File: config.mk
export PLATFORM = asap7
export DESIGN_NAME = glyph_fetch_sequencer
export DESIGN_NICKNAME = d
export VERILOG_FILES = /design/src/rtl/text_display_pkg.sv /design/src/rtl/glyph_pixel_buffer.sv /design/src/rtl/glyph_fetch_sequencer.sv
export SDC_FILE = /design/constraint.sdc
export NUM_CORES = 1
export LEC_CHECK = 0
export ABC_AREA = 1
export BUFFER_PORTS_ARGS = -buffer_cell BUFx4_ASAP7_75t_R
export CORE_MARGIN = 0.5
export CORE_UTILIZATION = 25
export CORNER = WC
export DETAILED_ROUTE_END_ITERATION = 8
export SLEW_MARGIN = 0
export SYNTH_ARGS = -nofsm -noshare
export SYNTH_HDL_FRONTEND = slang
export SYNTH_HIERARCHICAL = 1
export SYNTH_MINIMUM_KEEP_SIZE = 0
export SYNTH_SLANG_ARGS = --single-unit
File: constraint.sdc
# times in ps, capacitances in fF
create_clock -name clk -period 680 [get_ports clk]
set_input_delay 34 -clock clk [delete_from_list [all_inputs] [get_ports clk]]
set_output_delay 34 -clock clk [all_outputs]
set_load 5 [all_outputs]
File: src/rtl/text_display_pkg.sv
// Shared constants, FSM encoding and glyph addressing
// for the text display pixel path.
package text_display_pkg;

  localparam int COLS                 = 80;
  localparam int ROWS                 = 60;
  localparam int CELL_LINES           = 8;
  localparam int GLYPH_WORDS_PER_CHAR = 4;
  localparam int GLYPH_NAT_W          = 10;

  typedef enum logic [2:0] {
    IDLE       = 3'd0,
    RD_TEXT    = 3'd1,
    WAIT_TEXT  = 3'd2,
    RD_GLYPH   = 3'd3,
    WAIT_GLYPH = 3'd4,
    PUSH       = 3'd5
  } fetch_state_e;

  // Four 16-bit words per glyph, two scanlines per word.
  function automatic logic [GLYPH_NAT_W-1:0] glyph_addr_f(
    input logic [7:0] code,
    input logic [2:0] lic
  );
    glyph_addr_f = {code, 2'b00} + {8'd0, lic[2:1]};
  endfunction

endpackage

File: src/rtl/glyph_pixel_buffer.sv
// Two-slot glyph byte buffer with MSB-first pixel shifter
// and valid/ready output handshake.
module glyph_pixel_buffer (
  input  logic       clk,
  input  logic       rst_n,
  input  logic       flush,
  input  logic       wr_en,
  input  logic [7:0] wr_byte,
  output logic       full,
  output logic       pix_valid,
  input  logic       pix_ready,
  output logic       pix_on,
  output logic       slot_free
);

  logic [1:0][7:0] slot_q, slot_d;
  logic            wr_ptr_q, wr_ptr_d;
  logic            rd_ptr_q, rd_ptr_d;
  logic [1:0]      cnt_q, cnt_d;
  logic [2:0]      bit_q, bit_d;
  logic            accept;
  logic            do_wr;

  assign full      = (cnt_q == 2'd2);
  assign pix_valid = (cnt_q != 2'd0);
  assign pix_on    = slot_q[rd_ptr_q][3'd7 - bit_q];
  assign accept    = pix_valid && pix_ready;
  assign slot_free = accept && (bit_q == 3'd7);
  assign do_wr     = wr_en && !full;

  // Slot write, pixel advance and occupancy update.
  always_comb begin
    slot_d   = slot_q;
    wr_ptr_d = wr_ptr_q;
    rd_ptr_d = rd_ptr_q;
    cnt_d    = cnt_q;
    bit_d    = bit_q;
    if (flush) begin
      wr_ptr_d = 1'b0;
      rd_ptr_d = 1'b0;
      cnt_d    = 2'd0;
      bit_d    = 3'd0;
    end else begin
      if (do_wr) begin
        slot_d[wr_ptr_q] = wr_byte;
        wr_ptr_d         = ~wr_ptr_q;
      end
      if (accept) begin
        bit_d = bit_q + 3'd1;
      end
      if (slot_free) begin
        rd_ptr_d = ~rd_ptr_q;
      end
      case ({do_wr, slot_free})
        2'b10:   cnt_d = cnt_q + 2'd1;
        2'b01:   cnt_d = cnt_q - 2'd1;
        default: cnt_d = cnt_q;
      endcase
    end
  end

  // Buffer state registers.
  always_ff @(posedge clk or negedge rst_n) begin
    if (!rst_n) begin
      slot_q   <= '0;
      wr_ptr_q <= 1'b0;
      rd_ptr_q <= 1'b0;
      cnt_q    <= 2'd0;
      bit_q    <= 3'd0;
    end else begin
      slot_q   <= slot_d;
      wr_ptr_q <= wr_ptr_d;
      rd_ptr_q <= rd_ptr_d;
      cnt_q    <= cnt_d;
      bit_q    <= bit_d;
    end
  end

endmodule

File: src/rtl/glyph_fetch_sequencer.sv
// Per-scanline text/glyph fetch FSM feeding the
// pixel buffer; one character every five cycles.
module glyph_fetch_sequencer #(
  parameter  int COLS     = text_display_pkg::COLS,
  parameter  int ROWS     = text_display_pkg::ROWS,
  parameter  int TEXT_AW  = 13,
  parameter  int GLYPH_AW = 13,
  localparam int ROW_W    = $clog2(ROWS)
) (
  input  logic                clk,
  input  logic                rst_n,
  input  logic                line_start,
  input  logic [ROW_W-1:0]    row_index,
  input  logic [2:0]          line_in_cell,
  output logic                text_rd,
  output logic [TEXT_AW-1:0]  text_addr,
  input  logic [7:0]          text_data,
  output logic                glyph_rd,
  output logic [GLYPH_AW-1:0] glyph_addr,
  input  logic [15:0]         glyph_data,
  output logic                pix_valid,
  input  logic                pix_ready,
  output logic                pix_on,
  output logic                line_done,
  output logic                overrun
);

  import text_display_pkg::*;

  localparam int CW = $clog2(COLS + 1);

  fetch_state_e       state_q, state_d;
  logic [CW-1:0]      col_q, col_d;
  logic [TEXT_AW-1:0] row_base_q, row_base_d;
  logic [2:0]         lic_q, lic_d;
  logic [GLYPH_AW-1:0] gaddr_q, gaddr_d;
  logic [7:0]         byte_q, byte_d;
  logic [CW-1:0]      done_cnt_q, done_cnt_d;
  logic               line_done_q, line_done_d;
  logic               overrun_q, overrun_d;

  logic               busy;
  logic               flush;
  logic               buf_wr;
  logic               buf_full;
  logic               slot_free;

  assign busy       = (state_q != IDLE) || pix_valid;
  assign flush      = line_start && busy;
  assign buf_wr     = (state_q == PUSH) && !line_start;
  assign text_rd    = (state_q == RD_TEXT);
  assign glyph_rd   = (state_q == RD_GLYPH);
  assign text_addr  = text_rd
                    ? row_base_q + TEXT_AW'(col_q)
                    : '0;
  assign glyph_addr = gaddr_q;
  assign line_done  = line_done_q;
  assign overrun    = overrun_q;

  // Fetch FSM, address generation and line bookkeeping.
  always_comb begin
    state_d     = state_q;
    col_d       = col_q;
    row_base_d  = row_base_q;
    lic_d       = lic_q;
    gaddr_d     = gaddr_q;
    byte_d      = byte_q;
    done_cnt_d  = done_cnt_q;
    line_done_d = 1'b0;
    overrun_d   = overrun_q | flush;
    if (line_start) begin
      row_base_d = TEXT_AW'(row_index) * TEXT_AW'(COLS);
      lic_d      = line_in_cell;
      col_d      = '0;
      done_cnt_d = '0;
      state_d    = RD_TEXT;
    end else begin
      if (slot_free) begin
        done_cnt_d  = done_cnt_q + CW'(1);
        line_done_d = (done_cnt_q == CW'(COLS - 1));
      end
      unique case (state_q)
        IDLE: ;
        RD_TEXT:
          state_d = WAIT_TEXT;
        WAIT_TEXT: begin
          gaddr_d = GLYPH_AW'(glyph_addr_f(text_data, lic_q));
          state_d = RD_GLYPH;
        end
        RD_GLYPH:
          state_d = WAIT_GLYPH;
        WAIT_GLYPH: begin
          unique case (1'b1)
            lic_q[0]:  byte_d = glyph_data[7:0];
            !lic_q[0]: byte_d = glyph_data[15:8];
          endcase
          state_d = PUSH;
        end
        PUSH: begin
          if (!buf_full) begin
            if (col_q == CW'(COLS - 1)) begin
              col_d   = '0;
              state_d = IDLE;
            end else begin
              col_d   = col_q + CW'(1);
              state_d = RD_TEXT;
            end
          end
        end
        default:
          state_d = IDLE;
      endcase
    end
  end

  // Sequencer state registers.
  always_ff @(posedge clk or negedge rst_n) begin
    if (!rst_n) begin
      state_q     <= IDLE;
      col_q       <= '0;
      row_base_q  <= '0;
      lic_q       <= '0;
      gaddr_q     <= '0;
      byte_q      <= '0;
      done_cnt_q  <= '0;
      line_done_q <= 1'b0;
      overrun_q   <= 1'b0;
    end else begin
      state_q     <= state_d;
      col_q       <= col_d;
      row_base_q  <= row_base_d;
      lic_q       <= lic_d;
      gaddr_q     <= gaddr_d;
      byte_q      <= byte_d;
      done_cnt_q  <= done_cnt_d;
      line_done_q <= line_done_d;
      overrun_q   <= overrun_d;
    end
  end

  glyph_pixel_buffer u_buf (
    .clk       (clk),
    .rst_n     (rst_n),
    .flush     (flush),
    .wr_en     (buf_wr),
    .wr_byte   (byte_q),
    .full      (buf_full),
    .pix_valid (pix_valid),
    .pix_ready (pix_ready),
    .pix_on    (pix_on),
    .slot_free (slot_free)
  );

endmodule

Yosys cells after proc, flatten, opt, wreduce, memory -nomap -nowiden:

Cells that the tools add are included.

* reduce and logical (&&, ||, !) cells: 24
* $lt $le $gt $ge: 4
* add/sub/neg operators: 8
* multiplexer cells: 29
* bitwise operators: 5
* multipliers: 1
* equal/unequal tests: 14

Operator list (number)
* $mux W7: 6
* $mux W8: 3
* $pmux W3 S6: 1
* $bwmux W16: 1
* $pmux W8 S2: 1
* $add A7 B1 Y7 const B: 2
* $eq A7 B7 Y1 const B: 2
* $add A13 B7 Y13: 1
* $mux W13: 1
* $mux W3: 4
* $reduce_bool A2 Y1: 6
* $add A10 B2 Y10: 1
* $reduce_and A2 Y1: 5
* $eq A3 B3 Y1 const B: 3
* $mul A6 B3 Y9 const B: 1
* $demux W8 S1: 1
* $mux W1: 8
* $eq A3 B2 Y1 const B: 2
* $logic_and A1 B1 Y1: 6
* $reduce_bool A3 Y1: 2
* $eq A2 B2 Y1 const B: 2
* $lt A1 B2 Y1 const B: 2
* $lt A3 B4 Y1 const B: 1
* $ne A2 B2 Y1 const B: 2
* other kinds (16): 21

* output and inout port bits: 32
* input bits: 37
* logic and storage cells: 100
* bits in registers: 72

Longest topological paths before layout:

Gate-level depths: netlist (run 1).

* depth after elaboration: 6
* depth in mapped cells: 12
* gate-level depth less buffers: 9

By module:

The synthesis (run 1) kept the hierarchy.

Modules (own cells, without submodules)
* glyph_fetch_sequencer: instances 1, area an instance 43.376 um2, cells each 325, sequential area each 18.575 um2
* glyph_pixel_buffer: instances 1, area an instance 20.179 um2, cells each 143, sequential area each 8.719 um2

Least setup slack after synthesis (run 1):

Ideal clock, no wire load.

* kind: register to register
* from: register u_buf.cnt_q[0]
* to: register u_buf/slot_q[10] (netlist bit)
* clock period less this slack: 531.0 ps
* path buffers: 2
* path slack: 149.0 ps
* arrival: 496.8 ps
* data required time: 645.8 ps
* library setup time: 34.2 ps
* stages on the path, launching flop included: 10
* path through: DFFASRHQNx1 NAND2x1 INVx1 AND4x1 NOR2x1 BUFx2 NOR2x1 NAND2x1 BUFx2 OA21x2

* longest elaborated chain between the ends: 5
* elaborated cells between the ends (all ways): 8

Ends and longest elaborated chain
* start: declaration: RTL line glyph_pixel_buffer.sv:19 `logic [1:0] cnt_q, cnt_d;`
* start signal: assignment: RTL line glyph_pixel_buffer.sv:74 `cnt_q <= cnt_d;`
* $reduce_bool A2 Y1: RTL line glyph_pixel_buffer.sv:25 `assign pix_valid = (cnt_q != 2'd0);`
* via pix_valid: RTL line glyph_fetch_sequencer.sv:21 `output logic pix_valid,`
* $logic_or A1 B1 Y1: RTL line glyph_fetch_sequencer.sv:48 `assign busy = (state_q != IDLE) || pix_valid;`
* $logic_and A1 B1 Y1: RTL line glyph_fetch_sequencer.sv:49 `assign flush = line_start && busy;`
* via flush: RTL line glyph_fetch_sequencer.sv:43 `logic flush;`
* $not A1 Y1 (no source line)
* $reduce_and A2 Y1 (no source line)
* end signal: assignment: RTL line glyph_pixel_buffer.sv:71 `slot_q <= slot_d;`
* end: declaration: RTL line glyph_pixel_buffer.sv:16 `logic [1:0][7:0] slot_q, slot_d;`

The timed path passes the listed nets, and every way through them passes these cells.
A chain may end at the register's enable or synchronous reset.

Worst setup path in the final report (run 1):

* from: register u_buf.cnt_q[0]
* to: register u_buf/slot_q[4] (netlist bit)

* longest elaborated chain between the ends: 5
* elaborated cells between the ends (all ways): 8

Ends and longest elaborated chain (RTL line)
* $reduce_bool A2 Y1: glyph_pixel_buffer.sv:25
* $logic_or A1 B1 Y1: glyph_fetch_sequencer.sv:48
* $logic_and A1 B1 Y1: glyph_fetch_sequencer.sv:49
* via flush: glyph_fetch_sequencer.sv:43
* $not A1 Y1 (no source line)
* $reduce_and A2 Y1 (no source line)

The timed path passes the listed nets, and every way through them passes these cells.

==> impl_metrics.py, run 1 <==
metrics = {
    "placement": {
        "port-buffer-count": 65,
        "place_congestion": 0.515,
        "hpwl_um": 839,
        "dpl_worst_slack_ps": 105,
    },
    "clock_network": {
        "htreeDepth": 3,
        "clockRootBuffer": "BUFx4",
        "cts_buffer_depth": 2,
        "clk_pin_slew_ps": 38,
        "insertion_delay_ps": 93,
        "post-cts-setup-buffers": 0,
        "cts_buffers": 9,
        "cts_sinks": 72,
        "cts_tree": "done",
    },
    "synthesis": {
        "synth_cell_types": 36,
        "postSynthAreaPerCell_um2": 0.136,
        "async_flop_share": 1.00,
        "netlist_area_um2": 63.6,
        "yosys_register_bits": 72,
        "yosysWarnings": 33,
        "yosysTopAreaCell": "DFFASRHQNx1",
        "ys_seq_area_frac": 0.429,
        "syn_inst": 468,
        "synth_top_cell_area_share": 0.429,
        "ys.flop_type": "DFFASRHQNx1",
        "yosys-top-cells-area": "DFFASRHQNx1, AO21x1, NOR2x1",
    },
    "timing": {
        "slew_violations": 0,
        "hold_violations": 0,
        "setup_tns_ps": 0,
        "skew_ps": 6.96,
        "setup_ws_ps": 98.0,
        "hold_slack_ps": 3.03,
        "layout_min_cycle_time_ps": 582,
        "slew-limit-headroom": 0.266,
        "setup_viol": 0,
        "fmax_mhz": 1720,
        "worst_pin_slew_ps": 235,
        "rsz0062_at_grt": "no",
        "fin_crit_sh": 0.856,
    },
    "route": {
        "drt_iter0_markers": 57,
        "drc": 0,
        "vias": 4256,
        "drt-pass1-iter-count": 4,
        "antenna_left": 0,
        "routed_wl_um": 1140,
        "vias_per_cell": 5.73,
        "routedWlPerCell_um": 1.54,
    },
    "worst_setup_path": {
        "startpoint_type": "register",
        "path_class": "register to register",
        "r2r_cells": 8,
        "timing.critical_path.to": "u_buf/slot_q[4]$_DFFE_PN0P_",
        "worstPathArrival_ps": 667,
        "critPathRequiredTime_ps": 765,
        "critPathMaxFanout": 17,
        "r2r_setup_slack_ps": 98,
        "r2r_start": "u_buf/cnt_q[0]$_DFFE_PN0P_",
        "r2r-end": "u_buf/slot_q[4]$_DFFE_PN0P_",
        "startpoint": "u_buf/cnt_q[0]$_DFFE_PN0P_",
        "cp-end-kind": "register",
    },
    "hold_path": {
        "hold_path_class": "input port to register",
        "worstHoldStart": "row_index[2]",
    },
    "global_routing": {
        "grt_pass1_wl_um": 1900,
        "gr-total-overflow": 0,
        "grt_max_degree": 56,
        "grt_usage": 0.0511,
        "grt_pass1_vias": 4047,
    },
    "final_layout": {
        "drive_above_1_share": 0.278,
        "nets": 663,
        "n_antenna_cell": 0,
        "syn_to_final_growth_pct": 22.7,
        "fillerInstances": 1215,
    },
    "die": {
        "start_util": 0.256,
        "row_count": 58,
        "die_x_um": 16.9,
        "die-area_um2": 287,
        "io_pins": 69,
        "core_area_um2": 249,
        "die_h_um": 16.9,
    },
    "outcome": {
        "status": "complete, no violations",
    },
    "power": {
        "p_per_area_mw_per_mm2": 4360,
        "p_leak_nw": 759,
        "ir_worst_vdd_uv": 1960,
    },
    "job": {
        "maxCapViolCount": 0,
    },
}
[layer usage]
layer | wire (um) | vias up | global-route usage
M1 | - | 1708 | -
M2 | 501 | 2315 | 0.127
M3 | 536 | 181 | 0.0948
M4 | 73 | 52 | 0.0135
M5 | 32 | 0 | 0.0168
M6 | 0 | 0 | 0
M7 | 0 | - | 0
[worst min-delay path by stage]
stage	depth (start not counted)	slack, ps	end
global route	3	0.008	row_base_q[4]$_DFFE_PN0P_
floorplan	0	6	byte_q[0]$_DFFE_PN0P_
finish	4	3	row_base_q[6]$_DFFE_PN0P_
detailed placement	2	81	lic_q[1]$_DFFE_PN0P_
CTS	3	0.6	byte_q[6]$_DFFE_PN0P_
global placement	2	81	lic_q[1]$_DFFE_PN0P_
[cells in the final DEF, fill, tap and decap left out]
cell type,count
INVx3,3
AO21x2,1
XNOR2x2,3
NAND3x2,1
NOR3x1,5
AO21x1,61
AND3x2,2
INVx1,60
BUFx4,74
XOR2x2,2
OR3x1,4
OA21x2,14
OR2x2,3
INVx4,2
AND4x1,1
NOR2x2,7
NOR2x1,57
NAND2x1,44
OAI22x1,2
DFFASRHQNx1,72
INVx2,5
AOI21x1,17
AOI221x1,1
OAI21x1,17
TIEHIx1,72
BUFx2,31
TIELOx1,3
AND2x2,18
AND2x4,1
FAx1,3
NAND2x2,4
INVx5,2
NAND3x1,8
AND3x1,26
AND3x4,1
[Yosys cell counts, drive strengths merged (3+ instances only)]
library cell / n
AND2: 19
AND3: 29
AO21: 62
AOI21: 17
BUF: 23
DFFASRHQN: 72
FA: 3
INV: 67
NAND2: 48
NAND3: 9
NOR2: 64
NOR3: 5
OA21: 14
OAI21: 17
OR2: 3
OR3: 4
XNOR2: 3
[flip-flops by register name (all words and copies together) (netlist names), 2 cells and up]
| register | cells |
|---|---|
| u_buf/slot_q | 16 |
| glyph_addr | 10 |
| row_base_q | 9 |
| byte_q | 8 |
| col_q | 7 |
| done_cnt_q | 7 |
| lic_q | 3 |
| state_q | 3 |
| u_buf/bit_q | 3 |
| u_buf/cnt_q | 2 |
[per-stage QoR]
step                 util  std cells  total power [mW]  instance area (um^2)
finish              0.314        743             0.340                  78.0
global route        0.314        743             0.355                  78.0
CTS                 0.312        738             0.343                  77.6
detailed placement  0.301        703             0.284                  74.7
global placement    0.301        703             0.284                  74.7
floorplan               -        540             0.251                  66.7
[logic make-up (layout without fill, tap and decap cells)]
group / Yosys count / after routing / synth area share
other: 3 / 75 / 0.00206
buffers and inverters: 90 / 177 / 0.0858
AO/OA/AOI/OAI: 113 / 113 / 0.178
AND/OR/NAND/NOR: 182 / 182 / 0.282
flip-flops: 72 / 72 / 0.429
XOR/XNOR: 5 / 5 / 0.0126
adder cells (fa/ha/maj): 3 / 3 / 0.00964
[power by group]
part | leakage [nW] | total (mW) | internal, mW | switching [mW]
clock network | 22.2 | 0.0583 | 0.0225 | 0.0358
logic | 570 | 0.151 | 0.0683 | 0.0820
registers | 167 | 0.131 | 0.114 | 0.0169
total | 759 | 0.340 | 0.205 | 0.135
[worst max-delay path, cell delays in order, from the launching register on]
cell and delay, ps:
DFFASRHQNx1 122, NAND2x1 35, INVx1 19, AND4x1 55
NOR2x1 56, INVx1 54, AND3x1 137, NOR2x1 45
AO21x2 46
[timing repair]
item	CTS	global route
setup endpoints to repair	0	0
gates resized for setup	0	0
hold buffers	20	5
hold endpoints to repair	70	5
[final cells by class]
cell class	count	area, um^2	area share
Clock buffer	10	0.991	0.0127
Inverter	67	3.11	0.0398
Timing Repair Buffer	95	8.82	0.113
Tie cell	75	3.28	0.0421
Sequential cell	72	27.3	0.350
Tap cell	116	3.38	0.0434
Multi-Input combinational cell	303	30.7	0.393
Clock inverter	5	0.408	0.00524
(Power assumes the default switching activity.)
==> run 2, diff against run 1 <==
--- a/config.mk
+++ b/config.mk
@@ -7,7 +7,6 @@
 export LEC_CHECK = 0
 export ABC_AREA = 1
 export BUFFER_PORTS_ARGS = -buffer_cell BUFx4_ASAP7_75t_R
-export CORE_MARGIN = 0.5
 export CORE_UTILIZATION = 25
 export CORNER = WC
 export DETAILED_ROUTE_END_ITERATION = 8
==> impl_metrics.py, run 2 (same netlist as run 1, synthesis figures left out) <==
metrics = {
    "route": {
        "routed_wl_um": 1160,
        "antenna_left": 0,
        "routedWlPerCell_um": 1.57,
        "routed.top_layer": "M5",
        "drc": 0,
        "vias_per_cell": 5.62,
        "vias": 4161,
        "drt_iter0_markers": 59,
        "wirelength_m2_um": 488,
        "wl_m3_um": 548,
        "drt-pass1-iter-count": 4,
        "route.m4.wl_um": 80,
    },
    "die": {
        "die_h_um": 17.9,
        "die_x_um": 17.9,
        "row_count": 58,
        "start_util": 0.256,
        "core_area_um2": 249,
        "io_pins": 69,
        "die-area_um2": 322,
    },
    "worst_setup_path": {
        "cp_cell_sequence": "NAND2x1, INVx1, AND4x1, NOR2x1, INVx1, AND3x1, AO21x2",
        "critPathRequiredTime_ps": 743,
        "cp-end-kind": "register",
        "slowest_stage": "AND3x1",
        "cpLargestDelayFamily": "simple AND/OR/NAND/NOR gates",
        "critPathMaxFanout": 17,
        "worst-path-buf-inv": 2,
        "worstPathArrival_ps": 645,
        "worst_path_largest_cell_delay_ps": 136,
        "path_class": "register to register",
        "startpoint_type": "register",
        "crit_top_cell": "INVx1",
    },
    "timing": {
        "worst_pin_slew_ps": 228,
        "setup_tns_ps": 0,
        "layout_min_cycle_time_ps": 583,
        "skew_ps": 6.95,
        "setup_viol": 0,
        "rsz0062_at_grt": "no",
        "slew-limit-headroom": 0.288,
        "hold_violations": 0,
        "fin_crit_sh": 0.857,
        "setup_ws_ps": 97.1,
        "slew_violations": 0,
        "fmax_mhz": 1720,
    },
    "clock_network": {
        "cts_buffers": 9,
        "clk_pin_slew_ps": 35,
        "cts_tree": "done",
        "htreeDepth": 3,
        "clockRootBuffer": "BUFx4",
        "cts_sinks": 72,
        "cts_buffer_depth": 2,
        "post-cts-setup-buffers": 0,
        "insertion_delay_ps": 93,
    },
    "final_layout": {
        "n_antenna_cell": 0,
        "largest_register_ffs": 16,
        "fin_area_um2": 77.8,
        "final_cells": 740,
        "final_cell_mix": "BUFx4, DFFASRHQNx1, TIEHIx1",
        "largest-register": "u_buf/slot_q",
        "nets": 660,
        "final_common_cell": "BUFx4",
        "drive_above_1_share": 0.274,
        "syn_to_final_growth_pct": 22.4,
    },
    "job": {
        "maxCapViolCount": 0,
    },
    "power": {
        "p_leak_nw": 758,
        "p_per_area_mw_per_mm2": 4390,
        "power_uw": 341,
        "ir_worst_vdd_uv": 1310,
    },
    "placement": {
        "place_congestion": 0.505,
        "port-buffer-count": 65,
        "dpl_worst_slack_ps": 107,
        "place_inst": 702,
        "placed_cell_area_um2": 74.7,
        "hpwl_um": 879,
    },
    "global_routing": {
        "grt_usage": 0.0463,
        "grt_pass1_wl_um": 1920,
        "gr-total-overflow": 0,
        "grt_max_degree": 57,
        "grt_pass1_vias": 4027,
    },
    "outcome": {
        "status": "complete, no violations",
    },
    "hold_path": {
        "hold_path_class": "input port to register",
    },
}
[run 2: cell types whose count changed in the layout (fill, tap and decap cells not counted), sizes merged]
cell	before	now
BUF	105	104
INV	72	70
[run 2: worst paths after layout]
path / slack [ps] / depth (start not counted) / end / start
setup / recovery: 97 / 7 / u_buf/slot_q[4]$_DFFE_PN0P_ / u_buf/cnt_q[0]$_DFFE_PN0P_
hold / removal: 5 / 4 / row_base_q[6]$_DFFE_PN0P_ / row_index[2]
setup reg to reg: 97 / 7 / u_buf/slot_q[4]$_DFFE_PN0P_ / u_buf/cnt_q[0]$_DFFE_PN0P_
hold reg to reg: 87 / 1 / overrun$_DFF_PN0_ / overrun$_DFF_PN0_
max in group asynchronous: 487 / 4 / col_q[2]$_DFFE_PN0P_ / rst_n
min in group asynchronous: 24 / 3 / byte_q[0]$_DFFE_PN0P_ / rst_n
[run 2: through the flow]
step           hold WS, ps  utilization
2_1_floorplan         5.75            -
5_1_grt              0.819        0.313
3_5_place_dp          81.5        0.300
4_1_cts              0.574        0.311
3_3_place_gp          81.5        0.300
6_report              5.44        0.313
[run 2: where the power goes]
part	total (mW)	switching [mW]	internal (mW)	leakage [nW]
sequential	0.131	0.0171	0.114	167
clock	0.0596	0.0334	0.0261	23.2
combinational	0.150	0.0817	0.0681	567
[run 2: final cells by class]
class	instances	area (um^2)
tap	116	3.38
timing repair buffer	92	8.60
sequential	72	27.3
clock buffer	12	1.24
tie	75	3.28
clock inverter	3	0.219
fill	1222	171
inverter	67	3.11
multi-input combinational	303	30.7
[run 2: worst reg2reg max path: stages (launching register included)]
cell         delay [ps]
DFFASRHQNx1         123
NAND2x1              35
INVx1                19
AND4x1               55
NOR2x1               56
INVx1                58
AND3x1              136
AO21x2               71
[run 2: layer usage]
| metal | up-vias | global-route usage |
|---|---|---|
| M1 | 1701 | - |
| M2 | 2264 | 0.104 |
| M3 | 147 | 0.0885 |
| M4 | 49 | 0.0186 |
| M5 | 0 | 0.0165 |
| M6 | 0 | 0 |
| M7 | - | 0 |
[run 2: timing repair]
| item | 4_1_cts | 5_1_grt |
|---|---|---|
| hold buffers | 16 | 7 |
| resized for setup | 0 | 0 |
| endpoints found under the hold margin | 71 | 8 |
==> run 3, diff against run 2 <==
--- a/config.mk
+++ b/config.mk
@@ -7,9 +7,10 @@
 export LEC_CHECK = 0
 export ABC_AREA = 1
 export BUFFER_PORTS_ARGS = -buffer_cell BUFx4_ASAP7_75t_R
-export CORE_UTILIZATION = 25
+export CORE_UTILIZATION = 55
 export CORNER = WC
 export DETAILED_ROUTE_END_ITERATION = 8
+export PLACE_DENSITY = 0.78
 export SLEW_MARGIN = 0
 export SYNTH_ARGS = -nofsm -noshare
 export SYNTH_HDL_FRONTEND = slang
==> impl_metrics.py, run 3 (same netlist as run 1, synthesis figures left out) <==
metrics = {
    "timing": {
        "slew_violations": 0,
        "fmax_mhz": 1740,
        "setup_viol": 0,
        "worst_pin_slew_ps": 225,
        "slew-limit-headroom": 0.296,
        "rsz0062_at_grt": "no",
        "fin_crit_sh": 0.845,
        "setup_ws_ps": 105,
        "hold_violations": 0,
        "skew_ps": 5.50,
        "setup_tns_ps": 0,
        "layout_min_cycle_time_ps": 575,
    },
    "clock_network": {
        "cts_resized": 0,
        "clockRootBuffer": "BUFx4",
        "post-cts-setup-buffers": 0,
        "cts_tree": "done",
        "insertion_delay_ps": 91,
        "htreeDepth": 3,
        "cts_buffer_depth": 2,
        "clk_pin_slew_ps": 33,
        "cts_sinks": 72,
        "cts_buffers": 9,
    },
    "worst_setup_path": {
        "cp-end-kind": "register",
        "r2r-end": "u_buf/slot_q[3]$_DFFE_PN0P_",
        "r2r_start": "u_buf/cnt_q[0]$_DFFE_PN0P_",
        "r2r_setup_slack_ps": 105,
        "worstPathArrival_ps": 658,
        "r2r_cells": 8,
        "path_class": "register to register",
        "startpoint_type": "register",
        "critPathMaxFanout": 17,
        "critPathRequiredTime_ps": 763,
    },
    "power": {
        "p_per_area_mw_per_mm2": 4510,
        "power_uw": 345,
        "p_leak_nw": 758,
        "ir_worst_vdd_uv": 3170,
    },
    "final_layout": {
        "fin_area_um2": 76.6,
        "largest-register": "u_buf/slot_q",
        "final_common_cell": "BUFx4",
        "largest_register_ffs": 16,
        "syn_to_final_growth_pct": 20.5,
        "nets": 657,
        "n_antenna_cell": 0,
        "fillerInstances": 610,
        "drive_above_1_share": 0.269,
        "final_cell_mix": "BUFx4, DFFASRHQNx1, TIEHIx1",
    },
    "die": {
        "row_count": 39,
        "io_pins": 69,
        "start_util": 0.564,
        "die_x_um": 12.7,
        "die_h_um": 12.7,
        "die-area_um2": 163,
        "core_area_um2": 113,
    },
    "placement": {
        "place_congestion": 0.532,
        "port-buffer-count": 65,
        "hpwl_um": 812,
        "dpl_worst_slack_ps": 110,
        "placed_cell_area_um2": 73.6,
    },
    "job": {
        "maxCapViolCount": 0,
    },
    "outcome": {
        "status": "complete, no violations",
    },
    "hold_path": {
        "min_path_cells": 3,
        "hold_path_class": "input port to register",
        "worstHoldStart": "line_in_cell[0]",
        "min_to": "lic_q[0]$_DFFE_PN0P_",
    },
    "global_routing": {
        "gr-total-overflow": 0,
        "grt_max_degree": 29,
        "grt_usage": 0.0853,
        "grt_pass1_wl_um": 1850,
        "grt_pass1_vias": 4131,
    },
    "route": {
        "antenna_left": 0,
        "routedWlPerCell_um": 1.56,
        "vias_per_cell": 6.08,
        "route.m4.wl_um": 78,
        "drc": 0,
        "drt-pass1-iter-count": 4,
        "wirelength_m2_um": 408,
        "drt_iter0_markers": 106,
        "routed_wl_um": 1090,
        "wl_m3_um": 562,
        "vias": 4242,
    },
}
## run 3: cell count changes in the layout (fill, tap and decap cells not counted)
cell	change
BUFx2	-4
INVx3	-2
BUFx10	+1
INVx5	+1
## run 3: through the flow
stage	cells	hold slack, ps	utilization
3_3_place_gp	664	78.9	0.653
6_report	698	6.22	0.680
2_1_floorplan	540	5.75	-
5_1_grt	698	1.94	0.680
4_1_cts	693	0.0407	0.677
3_5_place_dp	664	79.1	0.653
## run 3: area by class of cell
class | count | area [um^2] | area share
multi-input combinational | 303 | 30.7 | 0.401
tap | 78 | 2.27 | 0.0297
timing repair buffer | 89 | 8.38 | 0.110
clock buffer | 12 | 1.37 | 0.0179
clock inverter | 2 | 0.175 | 0.00229
tie | 75 | 3.28 | 0.0428
inverter | 67 | 3.11 | 0.0406
sequential | 72 | 27.3 | 0.357
## run 3: repair_timing
action,CTS,global route
endpoints found under the setup margin,0,0
hold buffers,15,5
endpoints found under the hold margin,59,5
## run 3: per-layer routing
| metal | share of wire | GRT usage | vias to the layer above |
|---|---|---|---|
| M1 | - | - | 1694 |
| M2 | 0.38 | 0.190 | 2316 |
| M3 | 0.52 | 0.175 | 182 |
| M4 | 0.072 | 0.0282 | 50 |
| M5 | 0.035 | 0.0273 | 0 |
| M6 | 0 | 0 | 0 |
| M7 | 0 | 0 | - |
## run 3: power breakdown
part,switching [mW],leakage (nW),total [mW],internal (mW)
logic,0.0824,564,0.151,0.0680
clock network,0.0332,26.2,0.0628,0.0296
registers,0.0174,167,0.132,0.114
## run 3: worst max-delay path, cell delays in order, from the launching register on
cell and delay, ps:
DFFASRHQNx1 121, NAND2x1 35, INVx1 19, AND4x1 55, NOR2x1 55, INVx1 54, AND3x1 135, NOR2x1 47
AO21x1 41
## run 3: worst max-delay path by stage
stage | end | slack, ps | depth (start not counted) | start
final | u_buf/slot_q[3]$_DFFE_PN0P_ | 105 | 8 | u_buf/cnt_q[0]$_DFFE_PN0P_
after global routing | u_buf/slot_q[4]$_DFFE_PN0P_ | 80 | 7 | u_buf/cnt_q[0]$_DFFE_PN0P_
after CTS | u_buf/slot_q[4]$_DFFE_PN0P_ | 105 | 8 | u_buf/cnt_q[0]$_DFFE_PN0P_
after floorplan | u_buf/slot_q[10]$_DFFE_PN0P_ | 149 | 9 | u_buf/cnt_q[0]$_DFFE_PN0P_
after detailed placement | u_buf/slot_q[4]$_DFFE_PN0P_ | 110 | 7 | u_buf/cnt_q[0]$_DFFE_PN0P_
after global placement | u_buf/slot_q[4]$_DFFE_PN0P_ | 118 | 7 | u_buf/cnt_q[0]$_DFFE_PN0P_
